$ cat src/rtl/uart_cmd_receiver.sv
// uart_cmd_receiver: serial receive side of the host USB-RS232 link.
// Deserializes 8N1 frames from USB_RS232_RXD into bytes and queues them in a
// small first-word-fall-through FIFO for the command decoder.
// Optional macro UART_RX_PARITY_EN: frames become 8E1 (even parity bit before
// the stop bit) and ParityError becomes a live sticky flag.
module uart_cmd_receiver #(
    parameter int CLKS_PER_BIT = 100,
    parameter int FIFO_DEPTH   = 4
) (
    input  logic       Clock,
    input  logic       Reset,
    input  logic       USB_RS232_RXD,
    input  logic       ReadEnable,
    input  logic       ClearErrors,
    output logic [7:0] DataOut,
    output logic       DataAvailable,
    output logic       FramingError,
    output logic       ParityError,
    output logic       Overrun,
    output logic       Busy
);

    localparam int            CW      = $clog2(CLKS_PER_BIT);
    localparam int            AW      = $clog2(FIFO_DEPTH);
    localparam logic [CW-1:0] LP_LAST = CW'(CLKS_PER_BIT - 1);
    localparam logic [CW-1:0] LP_HALF = CW'(CLKS_PER_BIT / 2 - 1);

`ifdef UART_RX_PARITY_EN
    typedef enum logic [2:0] {S_IDLE, S_START, S_DATA, S_PARITY, S_STOP, S_BREAK} state_t;
`else
    typedef enum logic [2:0] {S_IDLE, S_START, S_DATA, S_STOP, S_BREAK} state_t;
`endif

    logic          r_rx_meta;
    logic          r_rxs;
    state_t        r_state;
    logic [CW-1:0] r_cnt;
    logic [2:0]    r_idx;
    logic [7:0]    r_shift;
    logic          r_busy;
    logic          r_frame_err;
    logic          r_overrun;
    logic [7:0]    r_mem [FIFO_DEPTH];
    logic [AW:0]   r_wr_ptr;
    logic [AW:0]   r_rd_ptr;

    logic          w_bit_end;
    logic          w_push;
    logic          w_empty;
    logic          w_full;
    logic          w_pop;
    logic          w_write;

    assign w_bit_end = (r_cnt == LP_LAST);
    // A byte is pushed on the stop-sample edge only when the stop bit is high.
    assign w_push    = (r_state == S_STOP) && w_bit_end && r_rxs;
    assign w_empty   = (r_wr_ptr == r_rd_ptr);
    assign w_full    = (r_wr_ptr[AW] != r_rd_ptr[AW]) &&
                       (r_wr_ptr[AW-1:0] == r_rd_ptr[AW-1:0]);
    assign w_pop     = ReadEnable && !w_empty;
    // When full, a simultaneous pop frees the slot being written this edge.
    assign w_write   = w_push && (!w_full || w_pop);

    // Two-flop synchronizer on the asynchronous line, preset to the idle level.
    always_ff @(posedge Clock) begin
        if (Reset) begin
            r_rx_meta <= 1'b1;
            r_rxs     <= 1'b1;
        end else begin
            r_rx_meta <= USB_RS232_RXD;
            r_rxs     <= r_rx_meta;
        end
    end

    // Frame FSM: bit timing, state sequencing, Busy and the FramingError pulse.
    always_ff @(posedge Clock) begin
        if (Reset) begin
            r_state     <= S_IDLE;
            r_cnt       <= '0;
            r_idx       <= '0;
            r_busy      <= 1'b0;
            r_frame_err <= 1'b0;
        end else begin
            r_frame_err <= 1'b0;
            r_cnt       <= r_cnt + 1'b1;
            case (r_state)
                S_IDLE: begin
                    r_cnt <= '0;
                    if (!r_rxs) begin
                        r_state <= S_START;
                        r_busy  <= 1'b1;
                    end
                end
                S_START: begin
                    if (r_cnt == LP_HALF) begin
                        r_cnt <= '0;
                        if (!r_rxs) begin
                            r_state <= S_DATA;
                            r_idx   <= '0;
                        end else begin
                            r_state <= S_IDLE;
                            r_busy  <= 1'b0;
                        end
                    end
                end
                S_DATA: begin
                    if (w_bit_end) begin
                        r_cnt <= '0;
                        r_idx <= r_idx + 1'b1;
`ifdef UART_RX_PARITY_EN
                        if (r_idx == 3'd7) r_state <= S_PARITY;
`else
                        if (r_idx == 3'd7) r_state <= S_STOP;
`endif
                    end
                end
`ifdef UART_RX_PARITY_EN
                S_PARITY: begin
                    if (w_bit_end) begin
                        r_cnt   <= '0;
                        r_state <= S_STOP;
                    end
                end
`endif
                S_STOP: begin
                    if (w_bit_end) begin
                        r_cnt <= '0;
                        if (r_rxs) begin
                            r_state <= S_IDLE;
                            r_busy  <= 1'b0;
                        end else begin
                            r_state     <= S_BREAK;
                            r_frame_err <= 1'b1;
                        end
                    end
                end
                S_BREAK: begin
                    r_cnt <= '0;
                    if (r_rxs) begin
                        r_state <= S_IDLE;
                        r_busy  <= 1'b0;
                    end
                end
                default: begin
                    r_state <= S_IDLE;
                    r_busy  <= 1'b0;
                end
            endcase
        end
    end

    // Data shift register, LSB first; a partial byte is simply overwritten later.
    always_ff @(posedge Clock) begin
        if (r_state == S_DATA && w_bit_end) r_shift[r_idx] <= r_rxs;
    end

    // FIFO storage is written without reset; empty pointers mask stale contents.
    always_ff @(posedge Clock) begin
        if (w_write) r_mem[r_wr_ptr[AW-1:0]] <= r_shift;
    end

    // FIFO pointers with one extra wrap bit to tell full from empty.
    always_ff @(posedge Clock) begin
        if (Reset) begin
            r_wr_ptr <= '0;
            r_rd_ptr <= '0;
        end else begin
            if (w_write) r_wr_ptr <= r_wr_ptr + 1'b1;
            if (w_pop)   r_rd_ptr <= r_rd_ptr + 1'b1;
        end
    end

    // Sticky Overrun: a set event on the same edge as ClearErrors wins.
    always_ff @(posedge Clock) begin
        if (Reset)                              r_overrun <= 1'b0;
        else if (w_push && w_full && !w_pop)    r_overrun <= 1'b1;
        else if (ClearErrors)                   r_overrun <= 1'b0;
    end

`ifdef UART_RX_PARITY_EN
    logic r_parity_err;
    logic w_par_bad;

    // Even parity: the received parity bit must equal the XOR of the data bits.
    assign w_par_bad = (r_state == S_PARITY) && w_bit_end && (r_rxs != ^r_shift);

    // Sticky ParityError; the byte is still delivered.
    always_ff @(posedge Clock) begin
        if (Reset)            r_parity_err <= 1'b0;
        else if (w_par_bad)   r_parity_err <= 1'b1;
        else if (ClearErrors) r_parity_err <= 1'b0;
    end

    assign ParityError = r_parity_err;
`else
    assign ParityError = 1'b0;
`endif

    assign DataOut       = w_empty ? 8'h00 : r_mem[r_rd_ptr[AW-1:0]];
    assign DataAvailable = !w_empty;
    assign FramingError  = r_frame_err;
    assign Overrun       = r_overrun;
    assign Busy          = r_busy;

endmodule

$ cat config.mk
export PLATFORM = asap7
export DESIGN_NAME = uart_cmd_receiver
export DESIGN_NICKNAME = d
export VERILOG_FILES = /design/src/rtl/uart_cmd_receiver.sv
export SDC_FILE = /design/constraint.sdc
export NUM_CORES = 1
export LEC_CHECK = 0
export CORE_ASPECT_RATIO = 1.5
export CORE_MARGIN = 1.2
export CORE_UTILIZATION = 30
export CORNER = WC
export CTS_CLUSTER_DIAMETER = 20
export CTS_CLUSTER_SIZE = 8
export DETAILED_ROUTE_END_ITERATION = 7
export DONT_BUFFER_PORTS = 1
export GPL_TIMING_DRIVEN = 0
export SYNTH_ARGS = -nofsm -noshare
export SYNTH_HDL_FRONTEND = slang
export SYNTH_SLANG_ARGS = --single-unit
$ cat constraint.sdc
# times in ps, capacitances in fF
create_clock -name Clock -period 590 [get_ports Clock]
set_input_delay 88.5 -clock Clock [delete_from_list [all_inputs] [get_ports Clock]]
set_output_delay 88.5 -clock Clock [all_outputs]
set_load 2 [all_outputs]
### Yosys cells after proc, flatten, opt, wreduce, memory -nomap -nowiden

Memory sizes are Yosys's and may differ from the RTL's. A register that Yosys moved wholly into a read port is not among the register bits.
Cells that the tools add are included.

* register bits: 32
* bits in latches: 0
* RAM bits: 32
* bits in read-only memories: 0
* output and inout port bits: 13
* word-level logic and storage cells: 92
* memories kept: 1

Memories
* r_mem: words 4, bits a word 8, rd ports 1, clocked after memory_dff 1, write ports 1, line 43 `logic [7:0] r_mem [FIFO_DEPTH];`

* $add $sub $neg: 4
* multipliers: 0
* divide/modulo/power cells: 0
* magnitude comparators: 2
* eq/ne operators: 17
* shifts and indexed selects: 0
* muxes and demuxes: 32
* bitwise logic cells: 3
* reductions and logical operators: 22

Operators with widths (number)
* 2-to-1 mux 3 bit: 10
* case mux 7 bit (3 select lines): 1
* case mux 3 bit (5 select lines): 1
* 2-to-1 mux 7 bit: 2
* != test 2 bit (second input constant): 7
* 2-to-1 mux 1 bit: 10
* adder 3 x 1 -> 3 bit (second input constant): 3
* logical AND 1 bit: 9
* bitwise mux 8 bit: 1
* 2-to-1 mux 8 bit: 1
* AND reduction 4 bit: 2
* adder 7 x 1 -> 7 bit (second input constant): 1
* == test 7 x 6 -> 1 bit (second input constant): 1
* == test 7 bit (second input constant): 1
* == test 3 x 2 -> 1 bit (second input constant): 2
* == test 3 bit (second input constant): 2
* 2-to-1 mux 2 bit: 3
* case mux 3 bit (2 select lines): 1
* AND reduction 6 bit: 1
* case mux 1 bit (5 select lines): 1
* < comparator 3 x 4 -> 1 bit (second input constant): 1
* nonzero test 2 bit: 2
* OR reduction 2 bit: 2
* demux 1 bit (select 3 bit): 1
* 10 further kinds: 14

### Longest topological paths before layout

Gate-level depths: netlist of run 1.

* word-level depth: 7
* gate-level depth with buffers: 9
* mapped depth without buffers: 6

### Worst setup path before layout of run 1

Ideal clock, no wire load.

* path kind: register to register
* from: reg r_wr_ptr[2]
* to: mem r_mem[2][4]
* setup time: 28.2 ps
* data arrival time: 403.4 ps
* required time: 561.8 ps
* slack: 158.4 ps
* cell stages (with the launch flop): 9
* buffers on the path: 2
* period minus slack after synthesis: 431.6 ps
* cell sequence: DFFHQNx1 > XNOR2x2 > OR4x1 > AND4x1 > BUFx6f > AND3x2 > BUFx12f > NAND2x2 > OA21x2

* cells in the longest elaborated chain, start to end: 7

RTL lines
* start, declared: line 44 `logic [AW:0] r_wr_ptr;`
* start signal, assigned: line 168 `if (w_write) r_wr_ptr <= r_wr_ptr + 1'b1;`
* == test 3 bit / != test 1 bit (equally long branches): line 57, 58
* zero test 1 bit / logical AND 1 bit (equally long branches): line 60, 58
* logical AND 1 bit / zero test 1 bit (equally long branches): line 60, 62
* logical OR 1 bit (*): line 62 `assign w_write = w_push && (!w_full || w_pop);`
* logical AND 1 bit (*): line 62
* 2-to-1 mux 1 bit (*): line 159 `if (w_write) r_mem[r_wr_ptr[AW-1:0]] <= r_shift;`
* 2-to-1 mux 1 bit (implied by the code) (*): line 159
* end, declared: line 43

Mark *: on every way between the ends. The rest lies on a longest branch, timed or not.

==> impl_summary.md, run 1 <==
Drt
The M2 layer wirelength in the final routing is 282 um. In this run the remaining antenna-violating nets after routing total 0. The post-detailed-route DRC marker count is 0.

The routed design uses 461 um of M3 wire. Dividing the detail-routed wire length by the instance count gives 1.62 um. The number of vias per cell after detailed routing is 5.89. The total wire length after detailed routing is 807 um.

The number of detailed-route iterations in the first pass is 2. The overall via count from detail_route is 2929. The M4 wire length is 32 um.

The first routing iteration left 47 violations.

Placed design
The setup slack at placement is 134 ps. The placement-stage cell area is 51.3 um2. The number of placed instances, taps included, is 480. The number of buffer cells added on primary ports is 0.

The global placer's final weighted congestion is 0.500. The estimated wirelength of the detail-placed design is 634 um.

Synth
The xor and xnor fraction of the mapped netlist area is 4.43%. After synthesis, the largest family of logic cells by area is simple AND/OR/NAND/NOR gates. A synthesized cell averages 0.130 um2.

The warning count from the yosys run is 1. The net count of the mapped netlist is 373. The netlist area before placement is 48.0 um2. Summing the areas of all and, or, nand and nor instances in the mapped netlist gives 25.5% of the synthesized area. The distinct cell type count after synthesis is 34. The sequential-to-total area share from yosys stat is 40.1%. The fraction of registers with async set/reset is 0%. The most used flip-flop cell after synthesis is DFFHQNx1_ASAP7_75t_R. The synthesized netlist devotes 21.1% of its cell area to compound gates. Summing the areas of all fa, ha and maj instances in the mapped netlist gives 0% of the synthesized area. Synthesis handed over a netlist of 368 instances. The flip-flop and latch count after synthesis is 66.

Critical path
By startpoint and endpoint, the worst setup path is classified as reg2out. In this design, the stage delay of the slowest critical-path cell is 109 ps. On the critical path, the stage with the largest delay is an instance of DFFHQNx1_ASAP7_75t_R.

The signal on the critical path passes through BUFx2 -> NAND2x1 -> OA211x2 -> OA21x2. The critical path's top delay family is flip-flops. The largest fanout on the critical path is 10. STA classifies the critical path endpoint as a primary output.

The arrival time of data at the critical path endpoint is 402 ps. STA classifies the critical path startpoint as a flip-flop. The total buffers and inverters traversed by the critical path is 1. The required time of the critical path is 501 ps.

Floorplan
The x dimension of the die is 12.7 um. The number of top-level design ports is 18. The starting density of the core is 30.9%. The placeable core area is 155 um2.

The area of the die is 228 um2. From bottom edge to top edge, the die measures 17.9 um. The standard-cell row count is 56.

Clocking
The clock tree synthesis step divided the H-tree into 3 levels. The clock insertion delay at the later pin of the skew report is 93 ps. The quantity of hold-fixing buffers added after cts is 1. Buffers inserted during clock tree synthesis total 9. The total number of clock tree sinks is 66.

Clock-pin slew was measured on the worst setup and hold paths at 36 ps. The cell chosen for the clock root is BUFx4_ASAP7_75t_R. The number of buffers on the longest clock path is 2. The quantity of gates resized following cts is 0. In this run the post-CTS setup repair buffer count came out at 0. The CTS tree is done.

Global route
The wire length of the first global-routing pass is 1.32 mm. Global routing used 4.50% of the available tracks across all layers. The total overflow left after global routing is 0. The via count of the first global-routing pass was 2898.

Entering global routing, the biggest net connects 12 pins.

Timing
The number of hold-slack violations in the final timing report is 0. The final max-slew violation count is 0. The share of the clock period used by the worst path is 83.1%. The remaining max-slew budget at the tightest pin is 61.4%. The top achievable clock speed is 2.04 GHz. The setup TNS is 0 ps.

The final worst-path setup slack is 99.6 ps. The final setup violation count is 0. Final hold analysis gives a worst-case slack of 7.59 ps. Setup repair after global routing left no endpoint under its margin. The worst path in the final design needs a cycle of 490 ps, including I/O delays and setup. The setup skew after layout is 7.77 ps. The transition time at the pin with the least slew margin is 124 ps.

Finish
Compared with the post-synthesis result, the final layout area differs by 12.3%. For this run, the post-layout net count is 385. The utilization after layout is 34.7%. For this run, the number of standard cells in the final layout without fillers is 497. The post-route netlist has 35.1% of its cells at a drive strength greater than 1. The post-route cell area is 53.9 um2. The number of diodes added for antenna fixing is 0.

Flow run
Across the run, the number of max-cap violations was 0.

Power and ir drop
The maximum VDD drop is 0.00131 V. The total power draw is 0.216 mW. For this design the ratio of total power to cell area is 4010 nW/um2. For this design the static power due to leakage is 729 nW.

Worst hold path
The kind of path behind the tightest hold check is in2reg.

Status
The run finished with clean final reports.
[final timing paths]
check        depth (start not counted)  slack (ps)               endpoint                  from
max                                  4         100             DataOut[5]             flip-flop
min                                  2           8   Overrun$_SDFFE_PP0P_           ClearErrors
max reg2reg                          7         132  r_mem[2][5]$_DFFE_PP_   r_cnt[5]$_SDFF_PP0_
min reg2reg                          1          69       r_rxs$_SDFF_PP1_  r_rx_meta$_SDFF_PP1_
[flip-flops by register name (all words and copies together), names as in the netlist, named ones only]
register / cells
Overrun: 1
r_cnt: 7
r_rd_ptr: 3
Busy: 1
r_shift: 8
r_rxs: 1
r_rx_meta: 1
r_mem: 32
r_state: 3
r_wr_ptr: 3
r_idx: 3
FramingError: 1
[worst reg2reg max path, stage delays in order, from the launching register on]
cell and delay, ps:
DFFHQNx1_ASAP7_75t_R 98, INVx1_ASAP7_75t_R 22, AND3x1_ASAP7_75t_R 71, AND4x1_ASAP7_75t_R 65
BUFx6f_ASAP7_75t_R 35, AND3x2_ASAP7_75t_R 68, BUFx12f_ASAP7_75t_R 41, OA21x2_ASAP7_75t_R 38
[area by class of cell]
cell class	count	area [um2]
Buffer	28	2.48
Clock buffer	16	2.55
Fill cell	718	101
Inverter	39	1.75
Multi-Input combinational cell	234	24.5
Sequential cell	66	19.2
Tap cell	112	3.27
Tie cell	1	0.0437
Timing Repair Buffer	1	0.0729
[power by group]
group / internal, mW / switching [mW] / leakage, nW / total, mW
Sequential: 0.104 / 0.000285 / 193 / 0.105
Combinational: 0.00247 / 0.00376 / 487 / 0.00672
Clock: 0.0662 / 0.0381 / 48.8 / 0.104
[per-layer routing]
metal,global-route usage [%],vias up,share of wire (%)
M1,-,1243,-
M2,7.89,1594,35
M3,10.4,65,57
M4,1.26,27,4.0
M5,2.05,0,3.7
M6,0,0,0
M7,0,-,0
[cells by family (layout without fill, tap and decap cells)]
| logic type | Yosys count | count (layout) |
|---|---|---|
| and+or+nand+nor | 130 | 130 |
| other | 1 | 1 |
| DFF | 66 | 66 |
| AOI/OAI and AO/OA | 91 | 91 |
| buffers and inverters | 67 | 84 |
| xor gates and xnor gates | 13 | 13 |
[synthesized netlist by cell type (3+ instances only)]
| cell type | n | area [um2] |
|---|---|---|
| OR3x1_ASAP7_75t_R | 13 | 1.14 |
| OA211x2_ASAP7_75t_R | 19 | 2.22 |
| AO21x1_ASAP7_75t_R | 8 | 0.700 |
| BUFx2_ASAP7_75t_R | 20 | 1.46 |
| OR2x2_ASAP7_75t_R | 3 | 0.262 |
| DFFHQNx1_ASAP7_75t_R | 66 | 19.2 |
| XNOR2x2_ASAP7_75t_R | 6 | 0.962 |
| NAND2x1_ASAP7_75t_R | 36 | 3.15 |
| XOR2x2_ASAP7_75t_R | 4 | 0.642 |
| INVx1_ASAP7_75t_R | 37 | 1.62 |
| NOR2x1_ASAP7_75t_R | 8 | 0.700 |
| NAND2x2_ASAP7_75t_R | 4 | 0.583 |
| NAND3x1_ASAP7_75t_R | 5 | 0.802 |
| OA21x2_ASAP7_75t_R | 25 | 2.55 |
| OAI21x1_ASAP7_75t_R | 10 | 1.17 |
| AND3x1_ASAP7_75t_R | 23 | 2.01 |
| OR4x1_ASAP7_75t_R | 4 | 0.408 |
| AND4x1_ASAP7_75t_R | 7 | 0.714 |
| AOI21x1_ASAP7_75t_R | 25 | 2.92 |
| BUFx3_ASAP7_75t_R | 4 | 0.350 |
| XOR2x1_ASAP7_75t_R | 3 | 0.525 |
| AND2x2_ASAP7_75t_R | 24 | 2.10 |
[placed cells by master, fill, tap and decap left out, drive strengths merged]
cell type and instances:
DFFHQN 66, INV 39, AND4 7, AO32 1, AO21 8, AND3 24
OAI21 10, NOR3 1, AND5 1, NOR2 8, XOR2 7, OR4 4
TIELO 1, AND2 24, BUF 45, AO33 2, OR2 3, AOI21 25
OR3 13, OA21 25, AOI22 1, NAND3 5, NAND2 40, OA211 19
XNOR2 6
Power figures use the tool's default switching activity.
==> run 2, diff against run 1 <==
- clock period: 590 -> 398 ps (I/O delays scaled with it)
==> impl_summary.md, run 2 (synthesized netlist as in run 1, its figures left out) <==
Power and ir drop
The reported net switching power is 0.0591 mW (+40%). The design internal power was 0.216 mW (+25%). The maximum VDD drop came to 0.00182 V (+39%). The share of total power in combinational logic is 4.3% (+1.2 points).

The static leakage is 832 nW (+14%). The part of the total power dissipated in sequential elements is 56.2% (+7.6 points). The total power draw is 0.276 mW (+28%).

The switching share of total power came to 21.4% (+1.9 points). The clock share of power is 39.5% (-8.8 points). The power per cell area is 4780 nW/um2 (+19%).

Critical path
The largest fanout on the critical path is 6 (-4). The cell that appears most often on the critical path is BUFx6f_ASAP7_75t_R. The most critical setup path has its startpoint at r_rd_ptr[2]$_SDFFE_PP0P_. The launch instance of the worst register-to-register path is r_rd_ptr[2]$_SDFFE_PP0P_. STA classifies the critical path endpoint as a flip-flop. The arrival time of data at the critical path endpoint is 509 ps (+107 ps). The signal on the critical path passes through XNOR2x2 -> OR4x1 -> AND4x1 -> BUFx6f -> AND3x4 -> BUFx6f -> NAND2x2 -> OA21x2. The largest individual stage delay along the critical path comes from the cell DFFHQNx1_ASAP7_75t_R. The stage delay of the slowest cell on the critical path is 95 ps (-14 ps). The element type at the critical path start is a flip-flop.

The critical path's top delay family is simple AND/OR/NAND/NOR gates. The required time of the critical path came to 469 ps (-32 ps). The total buffers and inverters traversed by the critical path is 2 (+1). The type of the setup path with the least slack is reg2reg.

Worst hold path
The launch point of the worst hold path is Reset. The kind of path behind the tightest hold check is in2reg.

Drt
The number of detailed-route iterations in the first pass is 2 (unchanged). The routed length on M3 is 521 um (+13%). The initial detailed-routing violation count is 49 (+4.3%).

The number of vias per cell after detailed routing was 5.80 (-1.7%). The M4 wire length was 30 um (-6.3%). The total wire length after detailed routing is 877 um (+8.7%). The number of antenna-violating nets in the routed design was 0 (unchanged).

The M2 layer wirelength in the final routing is 304 um (+7.8%). The highest signal layer in the routed design is M5. The post-detailed-route DRC marker count is 0 (unchanged). The overall via count from detail_route was 3066 (+4.7%).

The post-detailed-route wirelength per cell was 1.66 um (+2.1%).

Clocking
The clock transition time at the flip-flop clock pins of the worst setup and hold paths is 32 ps (-5 ps). The clock buffer count from CTS came to 9 (unchanged). The H-tree depth reported by CTS is 3 (unchanged). The number of buffers on the longest clock path is 2 (unchanged).

The total number of clock tree sinks is 66 (unchanged). The CTS tree is done. In this run the clock root is driven by a BUFx4_ASAP7_75t_R. The clock insertion delay at the later pin of the skew report is 89 ps (-3 ps).

Floorplan
The number of top-level design ports is 18 (unchanged). The standard-cell row count is 56 (unchanged). The x dimension of the die is 12.7 um (unchanged). The area of the die is 228 um2 (unchanged).

The placeable core area is 155 um2 (unchanged). The starting density of the core is 30.9% (unchanged). The vertical die dimension is 17.9 um (unchanged).

Finish
The number of nets in the finished design is 418 (+8.6%). In the layout the commonest cells are 66 x DFFHQNx1_ASAP7_75t_R, 39 x BUFx2_ASAP7_75t_R, 36 x INVx1_ASAP7_75t_R. Relative to the synthesized area, the layout overhead comes to 20.5%. The ratio of cells with drive above 1 in the final layout is 44.1% (+9.1 points).

The number of fill cells was 694 (-3.3%). The number of diodes added for antenna fixing is 0 (unchanged). The library cell used most frequently in the layout, excluding fill and tap cells, is DFFHQNx1_ASAP7_75t_R.

The number of flip-flops under the largest register name was 32 (unchanged).

Flow run
The max-capacitance violation count is 0 (unchanged).

Placed design
The global placer's final weighted congestion is 0.505 (+0.94%). The setup slack at placement is -56.6 ps (-191 ps). The estimated wirelength of the detail-placed design is 628 um (-0.96%). The number of buffer cells added on primary ports was 0 (unchanged).

Status
The checks that failed: setup timing. The flow ran to the end, but the final reports show violations.

Timing
The setup TNS was -1072 ps (-1072 ps). The final max-slew violation count is 0 (unchanged). The final period demand of the worst path is 438 ps.

The final setup violation count is 43 (+43). The remaining max-slew budget at the tightest pin was 61.5% (+0.094 points). Setup repair after global routing could not meet its margin everywhere. The number of hold-slack violations in the final timing report is 0 (unchanged).

The top achievable clock speed is 2.29 GHz. The setup skew after layout is 5.61 ps (-2.15 ps). The share of the clock period used by the worst path is 110%.

The final worst-path setup slack was -39.6 ps (-139 ps). The transition time at the pin with the least slew margin was 123 ps (-0.302 ps).

Global route
The via count of the first global-routing pass is 2959 (+2.1%). The maximum number of pins on one net before global-route repair was 11 (-1). The sum of overflow across all layers after global routing was 0 (unchanged). The wire length of the first global-routing pass is 1.40 mm (+6.0%). The overall fraction of global-route tracks in use is 4.78% (+0.28 points).
run 2: what timing repair did:
item                                   in CTS  in global routing
setup buffers                              22                  9
resized for setup                          32                 11
endpoints found under the hold margin       2                  1
gates cloned                                1                  1
setup endpoints to repair                  57                 56
hold buffers                                2                  1
pin swaps                                   7                  9
run 2: final cells by class:
type	instances	area (um2)	share of cell area, %
Inverter	39	1.76	3.05
Tie cell	1	0.0437	0.0756
Buffer	26	2.76	4.76
Timing Repair Buffer	35	3.11	5.37
Clock inverter	1	0.0729	0.126
Clock buffer	14	1.59	2.75
Sequential cell	66	19.2	33.3
Tap cell	112	3.27	5.65
Multi-Input combinational cell	235	26.0	44.9
run 2: power by group through the flow:
| stage | Clock (mW) | Sequential [mW] | Combinational (mW) |
|---|---|---|---|
| 2_1_floorplan | 0 | 0.161 | 0.00849 |
| 3_3_place_gp | 0 | 0.161 | 0.00950 |
| 3_5_place_dp | 0 | 0.161 | 0.00954 |
| 4_1_cts | 0.110 | 0.155 | 0.0116 |
| 5_1_grt | 0.116 | 0.155 | 0.0125 |
| 6_report | 0.109 | 0.155 | 0.0119 |
run 2: stage by stage:
| step | hold slack [ps] | std cells | util [%] | instance area (um2) |
|---|---|---|---|---|
| floorplan | 67.4 | 368 | - | 48.2 |
| global placement | 67.9 | 480 | 33.2 | 51.5 |
| detailed placement | 68.1 | 480 | 33.2 | 51.5 |
| CTS | 0.244 | 518 | 36.4 | 56.5 |
| global route | 0.516 | 529 | 37.3 | 57.8 |
| finish | 3.94 | 529 | 37.3 | 57.8 |
run 2: path summary, 6_finish.rpt:
check,endpoint,slack (ps),depth (start not counted)
max,r_mem[2][3]$_DFFE_PP_,-40,8
min reg2reg,r_rxs$_SDFF_PP1_,68,1
max reg2reg,r_mem[2][3]$_DFFE_PP_,-40,8
min,Overrun$_SDFFE_PP0P_,4,2
run 2: per-layer routing:
layer  up-vias  global-route usage [%]
M1        1305                       -
M4          21                    1.25
M5           0                    1.67
M3          79                    11.4
M6           0                       0
M2        1661                    8.58
M7           -                       0
==> run 3, diff against run 2 <==
- CTS_BUF_LIST: not set -> BUFx4_ASAP7_75t_R BUFx8_ASAP7_75t_R
==> impl_summary.md, run 3 (synthesized netlist as in run 1, its figures left out) <==
Status
The run finished, with violations left. The checks that failed: setup timing.

Global route
The overall fraction of global-route tracks in use is 4.82% (+0.040 points). The routing usage on M2 came to 8.54% (-0.040 points). The via count of the first global-routing pass is 2982 (+0.78%). The sum of overflow across all layers after global routing is 0 (unchanged). The wire length of the first global-routing pass is 1.41 mm (+0.14%).

M3 is the most crowded layer. The global routing M3 resource utilization is 11.5% (+0.13 points). The maximum number of pins on one net before global-route repair is 11 (unchanged). The M4 routing resource usage after global routing is 1.28% (+0.035 points).

Clocking
The H-tree depth reported by CTS was 3 (unchanged). The clock insertion delay at the later pin of the skew report is 90 ps (about the same). The tree is rooted in a BUFx4_ASAP7_75t_R. The number of buffers on the longest clock path is 2 (unchanged). The total number of clock tree sinks is 66 (unchanged). The CTS tree is done. The clock transition time at the flip-flop clock pins of the worst setup and hold paths is 32 ps (about the same). The clock buffer count from CTS is 9 (unchanged).

Finish
The signed area change from the synthesized netlist to the final layout is 22.4%. The ratio of cells with drive above 1 in the final layout is 45.2% (+1.1 points). The number of diodes added for antenna fixing is 0 (unchanged). The library cells used most frequently in the layout, excluding fill and tap cells, are 66 x DFFHQNx1_ASAP7_75t_R, 37 x BUFx2_ASAP7_75t_R, 35 x INVx1_ASAP7_75t_R. The utilization after layout is 37.9% (+0.59 points). The library cell used most frequently in the layout, excluding fill and tap cells, is DFFHQNx1_ASAP7_75t_R. The number of flip-flops under the largest register name is 32 (unchanged). The number of nets in the finished design is 421 (+0.72%).

Drt
The number of detailed-route iterations in the first pass came to 3 (+1). The post-detailed-route DRC marker count is 0 (unchanged). The post-detailed-route wirelength per cell is 1.69 um (+1.7%). The initial detailed-routing violation count is 62 (+27%). The number of vias per cell after detailed routing is 5.87 (+1.3%).

The overall via count from detail_route is 3122 (+1.8%). The number of antenna-violating nets in the routed design came to 0 (unchanged). The total wire length after detailed routing is 897 um (+2.3%).

Timing
The setup skew after layout is 5.91 ps (+0.294 ps). The final period demand of the worst path came to 446 ps (+8.73 ps). The final setup violation count is 45 (+4.7%). The remaining max-slew budget at the tightest pin came to 60.0% (-1.5 points). The transition time at the pin with the least slew margin is 128 ps (+4.77 ps).

Setup repair after global routing could not meet its margin everywhere. The final worst-path setup slack is -48.3 ps (-8.73 ps). The final max-slew violation count is 0 (unchanged). The final hold slack is 2.40 ps (-1.54 ps). The top achievable clock speed is 2.24 GHz (-2.0%).

The share of the clock period used by the worst path is 112% (+2.2 points). The number of hold-slack violations in the final timing report was 0 (unchanged).

Floorplan
The number of top-level design ports is 18 (unchanged). The vertical die dimension was 17.9 um (unchanged). The placeable core area came to 155 um2 (unchanged).

The area of the die is 228 um2 (unchanged). The starting density of the core is 30.9% (unchanged). The standard-cell row count is 56 (unchanged). The x dimension of the die is 12.7 um (unchanged).

Critical path
The type of element capturing the critical path is a flip-flop. The worst setup path is of the reg2reg kind. The element type at the critical path start is a flip-flop. The stage delay of the slowest cell on the critical path was 95 ps (about the same). The slowest cell on the critical path is DFFHQNx1_ASAP7_75t_R. The required time of the critical path was 469 ps (about the same). The largest fanout on the critical path was 7 (+1). In this design, the critical path's most frequently occurring cell is BUFx6f_ASAP7_75t_R. The critical path goes through XNOR2x2 -> OR4x1 -> AND4x1 -> BUFx6f -> AND3x4 -> BUFx6f -> NAND2x2 -> OA21x2. The arrival time of data at the critical path endpoint is 518 ps (+9 ps).

Placed design
The number of buffer cells added on primary ports is 0 (unchanged). The global placer's final weighted congestion is 0.505 (unchanged). The setup slack at placement is -56.6 ps (unchanged). The estimated wirelength of the detail-placed design is 628 um (unchanged).

Power and ir drop
The total power draw is 0.268 mW (-3.2%). The maximum VDD drop is 0.00179 V (-1.6%). The power per cell area came to 4550 nW/um2 (-4.7%). The static leakage is 870 nW (+4.5%).

Worst hold path
The kind of path behind the tightest hold check is in2reg.

Flow run
The max-capacitance violation count is 0 (unchanged).
==> run 3: through the flow <==
stage	cells	instance area (um2)	setup TNS (ps)
global route	532	58.8	-1859
floorplan	368	48.2	-240
CTS	523	57.2	-1256
finish	532	58.8	-1300
detailed placement	480	51.5	-1530
global placement	480	51.5	-1431
==> run 3: layer usage <==
layer  wire [um]  share of wire [%]
M7             0                  0
M3           537                 60
M2           302                 34
M4            30                3.3
M6             0                  0
M5            27                3.0
==> run 3: path summary, 6_finish.rpt <==
path                            startpoint               endpoint  slack [ps]  cells after the start
setup / recovery  r_rd_ptr[2]$_SDFFE_PP0P_  r_mem[2][3]$_DFFE_PP_         -48                      8
setup reg to reg  r_rd_ptr[2]$_SDFFE_PP0P_  r_mem[2][3]$_DFFE_PP_         -48                      8
hold reg to reg       r_rx_meta$_SDFF_PP1_       r_rxs$_SDFF_PP1_          68                      1
hold / removal                       Reset   Overrun$_SDFFE_PP0P_           2                      2
==> run 3: layout make-up <==
cell class,count,area (um2)
Inverter,39,1.79
Fill cell,699,96.4
Sequential cell,66,19.2
Clock inverter,3,0.190
Tap cell,112,3.27
Timing Repair Buffer,41,4.23
Buffer,22,2.14
Clock buffer,12,1.30
Multi-Input combinational cell,236,26.6
Tie cell,1,0.0437
==> run 3: repair_timing <==
action	in CTS	in global routing
endpoints found under the hold margin	2	1
pin swaps	7	11
resized for setup	39	26
endpoints found under the setup margin	57	56
hold buffers	2	1
setup buffers	27	10
gates cloned	2	2
==> run 3: critical path, delay by kind of cell (launching register included) <==
kind / cells / cell delay, ps
flops: 1 / 95
buf+inv: 2 / 70
simple gates: 4 / 162
compound gates: 1 / 36
xor+xnor: 1 / 61
==> run 3: where the power goes <==
part	internal [mW]	switching, mW
combinational	0.00553	0.00607
clock	0.0471	0.0527
sequential	0.155	0.000415
